<file path="src/rtl/cpu4_pkg.sv">
// Shared opcodes, sequencer state encoding and instruction-word field helpers
// for the host side of the 4-bit accumulator CPU.
package cpu4_pkg;

  localparam logic [3:0] OP_ADD   = 4'h0;
  localparam logic [3:0] OP_SUB   = 4'h1;
  localparam logic [3:0] OP_STORE = 4'h2;
  localparam logic [3:0] OP_LOAD  = 4'h3;
  localparam logic [3:0] OP_AND   = 4'h5;
  localparam logic [3:0] OP_OR    = 4'h6;
  localparam logic [3:0] OP_XOR   = 4'h7;
  localparam logic [3:0] OP_NOT   = 4'h8;
  localparam logic [3:0] OP_SHL   = 4'h9;
  localparam logic [3:0] OP_SHR   = 4'hA;
  localparam logic [3:0] OP_NOP   = 4'hF;

  localparam int INSTR_W = 12;
  localparam int OPC_HI  = 11;
  localparam int OPC_LO  = 8;
  localparam int ADDR_HI = 7;
  localparam int ADDR_LO = 4;
  localparam int DATA_HI = 3;
  localparam int DATA_LO = 0;

  typedef enum logic [2:0] {
    ST_IDLE   = 3'd0,
    ST_ISSUE  = 3'd1,
    ST_WAIT   = 3'd2,
    ST_REPORT = 3'd3
  } seq_state_t;

  function automatic logic [3:0] instr_opcode(input logic [INSTR_W-1:0] w);
    return w[OPC_HI:OPC_LO];
  endfunction

  function automatic logic [3:0] instr_addr(input logic [INSTR_W-1:0] w);
    return w[ADDR_HI:ADDR_LO];
  endfunction

  function automatic logic [3:0] instr_data(input logic [INSTR_W-1:0] w);
    return w[DATA_HI:DATA_LO];
  endfunction

endpackage

</file>
<file path="src/rtl/cpu4_prog_buffer.sv">
// Program store: DEPTH instruction words, one synchronous write port and one
// asynchronous read port. Contents survive reset so a program can be replayed.
module cpu4_prog_buffer
  import cpu4_pkg::*;
#(
  parameter int  DEPTH = 16,
  localparam int AW    = $clog2(DEPTH)
) (
  input  logic               clk,
  input  logic               wr_en,
  input  logic [AW-1:0]      wr_addr,
  input  logic [INSTR_W-1:0] wr_data,
  input  logic [AW-1:0]      rd_addr,
  output logic [INSTR_W-1:0] rd_data
);

  logic [INSTR_W-1:0] mem [DEPTH];

  always_ff @(posedge clk) begin
    if (wr_en) mem[wr_addr] <= wr_data;
  end

  assign rd_data = mem[rd_addr];

endmodule

</file>
<file path="src/rtl/cpu4_instr_sequencer.sv">
// Buffers {opcode,addr,data} words and replays them to the CPU one pulse at a time,
// returning each sampled result nibble over a valid/ready stream.
module cpu4_instr_sequencer
  import cpu4_pkg::*;
#(
  parameter int  DEPTH = 16,
  parameter int  HOLD  = 6,
  localparam int AW    = $clog2(DEPTH)
) (
  input  logic               clk,
  input  logic               rst,
  input  logic               load_valid,
  output logic               load_ready,
  input  logic [INSTR_W-1:0] load_word,
  input  logic               prog_clr,
  input  logic               start,
  output logic               busy,
  output logic               done,
  output logic [3:0]         cpu_opcode,
  output logic [3:0]         cpu_addr,
  output logic [3:0]         cpu_data,
  output logic               cpu_write_enable,
  input  logic [7:0]         cpu_result,
  output logic               res_valid,
  input  logic               res_ready,
  output logic [3:0]         res_data,
  output logic [AW-1:0]      res_index
);

  localparam int          HW        = $clog2(HOLD);
  localparam int          HOLD_M2   = HOLD - 2;
  localparam logic [HW-1:0] HOLD_LAST = HOLD_M2[HW-1:0];
  localparam logic [AW:0] FULL      = DEPTH[AW:0];

  seq_state_t         state, state_nxt;
  logic [AW:0]        prog_len;
  logic [AW-1:0]      pc;
  logic [HW-1:0]      hold_cnt;
  logic [INSTR_W-1:0] cur_word;
  logic               load_fire, start_req, start_go, start_empty;
  logic               res_fire, last_instr, cur_is_store;
  logic               unused_result_low;

  // Only the high nibble of the CPU output carries the result.
  assign unused_result_low = ^cpu_result[3:0];

  cpu4_prog_buffer #(.DEPTH(DEPTH)) u_buf (
    .clk     (clk),
    .wr_en   (load_fire),
    .wr_addr (prog_len[AW-1:0]),
    .wr_data (load_word),
    .rd_addr (pc),
    .rd_data (cur_word)
  );

  assign busy         = (state != ST_IDLE);
  assign load_ready   = !rst && (state == ST_IDLE) && (prog_len != FULL);
  assign load_fire    = load_valid && load_ready && !prog_clr;
  assign start_req    = (state == ST_IDLE) && start && !prog_clr;
  // A word loaded in the start cycle counts toward the run length.
  assign start_go     = start_req && ((prog_len != '0) || load_fire);
  assign start_empty  = start_req && (prog_len == '0) && !load_fire;
  assign res_fire     = (state == ST_REPORT) && res_ready;
  assign last_instr   = ({1'b0, pc} == (prog_len - 1'b1));
  assign cur_is_store = (instr_opcode(cur_word) == OP_STORE);

  always_comb begin
    state_nxt        = state;
    cpu_opcode       = OP_NOP;
    cpu_addr         = '0;
    cpu_data         = '0;
    cpu_write_enable = 1'b0;
    res_valid        = 1'b0;
    unique case (state)
      ST_IDLE: begin
        if (start_go) state_nxt = ST_ISSUE;
      end
      ST_ISSUE: begin
        cpu_opcode       = instr_opcode(cur_word);
        cpu_addr         = instr_addr(cur_word);
        cpu_data         = instr_data(cur_word);
        cpu_write_enable = cur_is_store;
        state_nxt        = ST_WAIT;
      end
      ST_WAIT: begin
        // Opcode drops to NOP so the CPU decodes the instruction only once.
        cpu_addr         = instr_addr(cur_word);
        cpu_data         = instr_data(cur_word);
        cpu_write_enable = cur_is_store;
        if (hold_cnt == '0) state_nxt = ST_REPORT;
      end
      ST_REPORT: begin
        res_valid = 1'b1;
        if (res_ready) state_nxt = last_instr ? ST_IDLE : ST_ISSUE;
      end
      default: state_nxt = ST_IDLE;
    endcase
  end

  always_ff @(posedge clk or posedge rst) begin
    if (rst) begin
      state     <= ST_IDLE;
      prog_len  <= '0;
      pc        <= '0;
      hold_cnt  <= '0;
      done      <= 1'b0;
      res_data  <= '0;
      res_index <= '0;
    end else begin
      state <= state_nxt;
      done  <= start_empty || (res_fire && last_instr);

      if (prog_clr && (state == ST_IDLE)) prog_len <= '0;
      else if (load_fire)                 prog_len <= prog_len + 1'b1;

      if (start_go)      pc <= '0;
      else if (res_fire) pc <= last_instr ? '0 : pc + 1'b1;

      if (state == ST_ISSUE)                        hold_cnt <= HOLD_LAST;
      else if ((state == ST_WAIT) && (hold_cnt != '0)) hold_cnt <= hold_cnt - 1'b1;

      if ((state == ST_WAIT) && (hold_cnt == '0)) begin
        res_data  <= cpu_result[7:4];
        res_index <= pc;
      end
    end
  end

endmodule
</file>
<file path="config.mk">
export PLATFORM = ihp-sg13g2
export DESIGN_NAME = cpu4_instr_sequencer
export DESIGN_NICKNAME = d
export VERILOG_FILES = /design/src/rtl/cpu4_pkg.sv /design/src/rtl/cpu4_prog_buffer.sv /design/src/rtl/cpu4_instr_sequencer.sv
export SDC_FILE = /design/constraint.sdc
export NUM_CORES = 1
export LEC_CHECK = 0
export BUFFER_PORTS_ARGS = -buffer_cell sg13g2_buf_2
export CAP_MARGIN = 20
export CORE_AREA = 22 22 200 203
export CTS_CLUSTER_SIZE = 8
export DETAILED_ROUTE_END_ITERATION = 6
export DIE_AREA = 0 0 222 225
export HOLD_SLACK_MARGIN = 0.03
export PLACE_DENSITY = 0.9
export SLEW_MARGIN = 15
export SYNTH_ARGS = -nofsm -noshare
export SYNTH_HDL_FRONTEND = slang
export SYNTH_SLANG_ARGS = --single-unit
</file>
<file path="constraint.sdc">
create_clock -name clk -period 1.9 [get_ports clk]
set_clock_uncertainty 0.15 [all_clocks]
set_input_delay 0.285 -clock clk [delete_from_list [all_inputs] [get_ports clk]]
set_output_delay 0.285 -clock clk [all_outputs]
set_load 0.01 [all_outputs]
</file>
* Word-level counts from Yosys, hierarchy flattened
Memory sizes are Yosys's and may differ from the RTL's.
Cells that the tools add are included.
** Storage, ports and cells
- Register bits after elaboration :: 24
- Memory bits (writable) :: 192
- Bits of input ports :: 26
- Output and inout port bits :: 25
- Memories :: 1
** Memory list
- u_buf.mem :: words 16, bits a word 12, rd ports 1, clocked after Yosys merged registers in 0, write ports 1, RTL line cpu4_prog_buffer.sv:17 : logic [INSTR_W-1:0] mem [DEPTH];
** Cells by class
- $add $sub $neg :: 4
- Eq/ne operators :: 9
- Muxes and demuxes :: 19
- Reductions and logical operators :: 30
** Operators with widths (count)
- $mux W4 :: 6
- $mux W3 :: 5
- $logic_and A1 B1 Y1 :: 14
- $pmux W3 S4 :: 1
- $mux W5 :: 2
- $eq A3 B2 Y1 const B :: 2
- $logic_not A3 Y1 :: 2
- $ne A2 B2 Y1 const B :: 3
- $reduce_bool A2 Y1 :: 3
- $reduce_bool A3 Y1 :: 2
- $add A5 B1 Y5 const B :: 1
- $eq A4 B5 Y1 :: 1
- $logic_not A5 Y1 :: 1
- $mux W1 :: 5
- $ne A5 B5 Y1 const B :: 1
- $reduce_bool A5 Y1 :: 1
- $sub A5 B1 Y5 const B :: 1
- $add A4 B1 Y4 const B :: 1
- $eq A4 B2 Y1 const B :: 1
- $eq A3 B1 Y1 const B :: 1
- $logic_not A1 Y1 :: 3
- $reduce_and A3 Y1 :: 1
- $sub A3 B1 Y3 const B :: 1
- $logic_or A1 B1 Y1 :: 2
- $reduce_or A2 Y1 :: 1

* Logic depth before layout (Yosys ltp)
- Word-level depth :: 9
- Depth in mapped cells :: 8
- Gate-level depth less buffers :: 5

* Modules after synthesis
From an unflattened synthesis, not the netlist that was laid out.
** Unflattened totals
- Cell total of the unflattened synthesis :: 704
- Area total of the unflattened synthesis :: 18578.4 µm²
** By module, submodules not included
- cpu4_prog_buffer :: instances 1, cells an instance 555, area an instance 16101.9 µm², sequential area each 9405.8 µm²
- cpu4_instr_sequencer :: instances 1, cells an instance 149, area an instance 2476.5 µm², sequential area each 1126.7 µm²

* Worst setup path after synthesis
OpenSTA, ideal clock, no wires.
- Kind :: reg2out
- Start :: reg pc[0]
- End :: out cpu_addr[3]
- Data arrival time :: 1.144 ns
- Path slack :: 0.321 ns
- Cell stages (with the launch flop) :: 7
- Path buffers :: 3
- Path through :: dfrbpq_1 > buf_4 > buf_4 > buf_2 > mux4_1 > mux4_1 > nor2b_1
** Between the ends
- Cells in the longest elaborated chain, start to end :: 2
** RTL lines
- start: declaration :: RTL line cpu4_instr_sequencer.sv:37 : logic [AW-1:0] pc;
- start signal: assignment :: RTL line cpu4_instr_sequencer.sv:117 : else if (res_fire) pc <= last_instr ? '0 : pc + 1'b1;
- $mem_v2 Z16 W12
- $mux W4 :: RTL line cpu4_instr_sequencer.sv:74 : unique case (state)
- end: declaration :: RTL line cpu4_instr_sequencer.sv:20 : output logic [3:0] cpu_addr,
Every way passes these cells.

* Worst setup path after layout
- Start :: reg pc[0]
- End :: out cpu_write_enable
** Between the ends
- Cells in the longest elaborated chain, start to end :: 3
** RTL lines
- $mem_v2 Z16 W12
- $eq A4 B2 Y1 :: RTL line cpu4_instr_sequencer.sv:65 : assign cur_is_store = (instr_opcode(cur_word) == OP_STORE);
- $mux W1 :: RTL line cpu4_instr_sequencer.sv:74
- end: declaration :: RTL line cpu4_instr_sequencer.sv:22 : output logic cpu_write_enable,
Every way passes these cells.

==> flow_summary_export.csv <==
group,metric,value,unit
worst_setup_path,end_kind,"output port",
min_path,hold_path_class,"input pin to flip-flop",
route,wl_per_cell,31.7,µm
worst_setup_path,worstSetupStartpoint,"pc[0]",
timing,worst_pin_slew,332,ps
global_routing,antenna_found_initial,0,
synthesis,ys_warn_count,1,
finish,area_delta_synth_final,20.4,%
cts,clock_path_buffers,3,
min_path,min_from,"load_word[7]",
global_routing,grt_pass1_wl,49.3,mm
timing,fin_ws,-21.4,ps
timing,fin_crit_sh,1.01,
floorplan,chipWidth,222,µm
route,wirelength,32.8,mm
power_and_ir_drop,p_per_area,608,nW/µm²
power_and_ir_drop,p_leak,745,nW
cts,cts_buffers,32,
synthesis,synth-compound-area-share,0.0192,
floorplan,core_area,31600,µm²
route,drt_pass1_iterations,4,
status,violations,"negative setup slack",
synthesis,syn_area_per_cell,26.1,µm²
synthesis,synthXorXnorAreaFrac,0.00545,
worst_setup_path,reg2reg_to,"u_buf.mem[10][0]",
global_routing,grt_overflow,0,
synthesis,syn_inst,715,
timing,rsz0062_at_grt,"yes",
worst_setup_path,max_stage_delay,250,ps
timing,slew_headroom,0.868,
synthesis,synth_seq_area_share,0.565,
placed_design,place_congestion,0.495,
cts,htreeDepth,2,
placed_design,dp_hpwl,23.4,mm
synthesis,muxShareOfSynthArea,0.307,
min_path,min_path_cells,2,
min_path,hold_end,"u_buf.mem[4][7]",
cts,clkSinkCount,215,
finish,layout_commonest_cell,"dfrbpq_1",
timing,report.final.slew_viol_count,0,
timing,drv_fanout,0,
floorplan,fp-row-count,47,
worst_setup_path,worst-r2r-cell-count,7,
route,drcViolationCount,0,
timing,fin_crit,1920,ps
timing,final-hold-violation-count,0,
power_and_ir_drop,irDropWorstVdd,0.00832,V
worst_setup_path,startpoint_type,"flip-flop",
floorplan,die_h,225,µm
flow_run,max-cap-violations,0,
finish,mostFrequentLayoutCells,"dfrbpq_1 (212), mux2_1 (202), tiehi (192), buf_1 (75), buf_2 (68)",
route,vias,6321,
cts,worstSkewPairLatency,300,ps
cts,cts_tree,"built",
timing,max_freq,520,MHz
finish,post-route-util,0.711,
global_routing,grt_pass1_vias,6732,
worst_setup_path,r2r_slack,200,ps
finish,diodes,0,
finish,final_nets,1059,
worst_setup_path,cp_max_fo,8,
route,viasPerCell,6.12,
placed_design,portBuffers,46,
floorplan,die-area,50000,µm²
route,ant_nets,0,
global_routing,grt_util_all_layers,0.0858,
worst_setup_path,r2r_start,"state[0]",
worst_setup_path,critPathSlowestCell,"mux4_1",
route,drt_iter0_markers,335,
cts,clk_pin_slew,30,ps
cts,cts_root_buf,"buf_8",
timing,setup_viol,1,
worst_setup_path,path_class,"flip-flop to output port",
synthesis,synthDistinctLibCells,32,
global_routing,grt_max_degree,9,
status,outcome,"finished with violations",
floorplan,start_util,0.590,
worst_setup_path,cp_data_required_time,1460,ps
synthesis,synth_comb_area_leader,"multiplexers",
floorplan,io_pins,51,
power_and_ir_drop,power,0.0136,W
placed_design,place_area,20700,µm²
synthesis,synth.cell_area,18600,µm²
floorplan,tapCellCount,0,
worst_setup_path,path_cells,"buf_16, mux4_1, a22oi_1, and2_1, nor2b_1, and4_1, buf_2",
synthesis,ys_seq_elements,215,
finish,stdcell_area,22400,µm²
synthesis,yosys.area_share.simple,0.0595,
timing,setup_tns,-21.4,ps
finish,drive_gt1_frac,0.141,
timing,timing.hold.ws,53.8,ps
worst_setup_path,cp_data_arrival_time,1490,ps
how the worst max path moves through the flow:
stage	to	slack, ps
2_1_floorplan	cpu_addr[3]	320
3_3_place_gp	u_buf.mem[8][7]	190
3_5_place_dp	u_buf.mem[10][5]	150
4_1_cts	cpu_data[3]	-10
5_1_grt	cpu_write_enable	-130
6_report	cpu_write_enable	-20
cell families (layout without fill, tap and decap cells):
family / Yosys count / in the layout
mux: 256 / 256
flops: 215 / 215
simple gates: 115 / 115
buf+inv: 85 / 212
compound gates: 36 / 36
xor+xnor: 7 / 7
other cells: 1 / 192
routing by layer:
layer / share of wire / routed length [µm] / global-route usage
Metal2: 0.55 / 18000 / 0.216
Metal3: 0.43 / 14000 / 0.134
Metal4: 0.022 / 732 / 0.00114
Metal5: 0 / 0 / 0
cell usage after synthesis:
library cell / count / area (µm²)
nand2_1: 13 / 94.3
inv_1: 9 / 49.0
xor2_1: 2 / 29.0
a21oi_1: 5 / 45.4
a221oi_1: 2 / 29.0
or2_1: 3 / 27.2
buf_8: 5 / 118
nor4_1: 3 / 32.7
and4_1: 1 / 14.5
nand2b_1: 9 / 81.6
nor2_1: 16 / 116
nand4_1: 1 / 10.9
a21o_1: 1 / 12.7
nand3b_1: 4 / 50.8
a22oi_1: 9 / 97.6
buf_4: 11 / 160
buf_2: 21 / 191
nor3_1: 10 / 90.7
nor3_2: 7 / 114
xnor2_1: 5 / 72.6
and2_1: 11 / 99.8
o21ai_1: 19 / 172
nor2_2: 6 / 65.3
nor4_2: 1 / 21.8
dfrbpq_1: 215 / 10500
mux4_1: 54 / 2060
buf_1: 39 / 283
nor2b_1: 17 / 154
nand3_1: 10 / 90.7
tiehi: 1 / 7.26
mux2_1: 202 / 3670
nand2b_2: 3 / 43.5
sequential cells by signal, summed over array words and instances (netlist names):
register and flops:
u_buf.mem 192, prog_len 5, pc 4, res_data 4, res_index 4, hold_cnt 3, state 2, done 1
worst max-delay path: cells and delay by family, from the launching register on:
family / cells / cell delay [ps]
flops: 1 / 230
buf+inv: 2 / 200
mux: 1 / 250
simple gates: 3 / 410
compound gates: 1 / 90
cell type report:
class	count	area, µm²
sequential	215	10500
fill	1240	9120
multi-input combinational	414	7300
timing repair buffer	169	1760
tie	192	1390
clock buffer	33	1390
inverter	9	50.8
clock inverter	1	5.44
metrics by stage:
step                std cells  worst slack [ps]
floorplan                 906               321
global placement          983               188
detailed placement        983               151
CTS                      1021             -14.3
global route             1033              -131
finish                   1033             -21.4
report_power, final:
part / internal [W] / switching (W) / total [W]
logic: 0.00201 / 0.00123 / 0.00324
clock network: 0.00232 / 0.00125 / 0.00357
registers: 0.00664 / 0.000194 / 0.00684
total: 0.0110 / 0.00267 / 0.0136
what timing repair did:
item                                    4_1_cts  5_1_grt
hold endpoints to repair                      4        0
hold buffers                                  4        0
pin swaps                                     3        4
setup buffers                                 0       12
resized for setup                            16       17
endpoints found under the setup margin       11        9
Note: power is estimated with default switching activity, not from simulation.
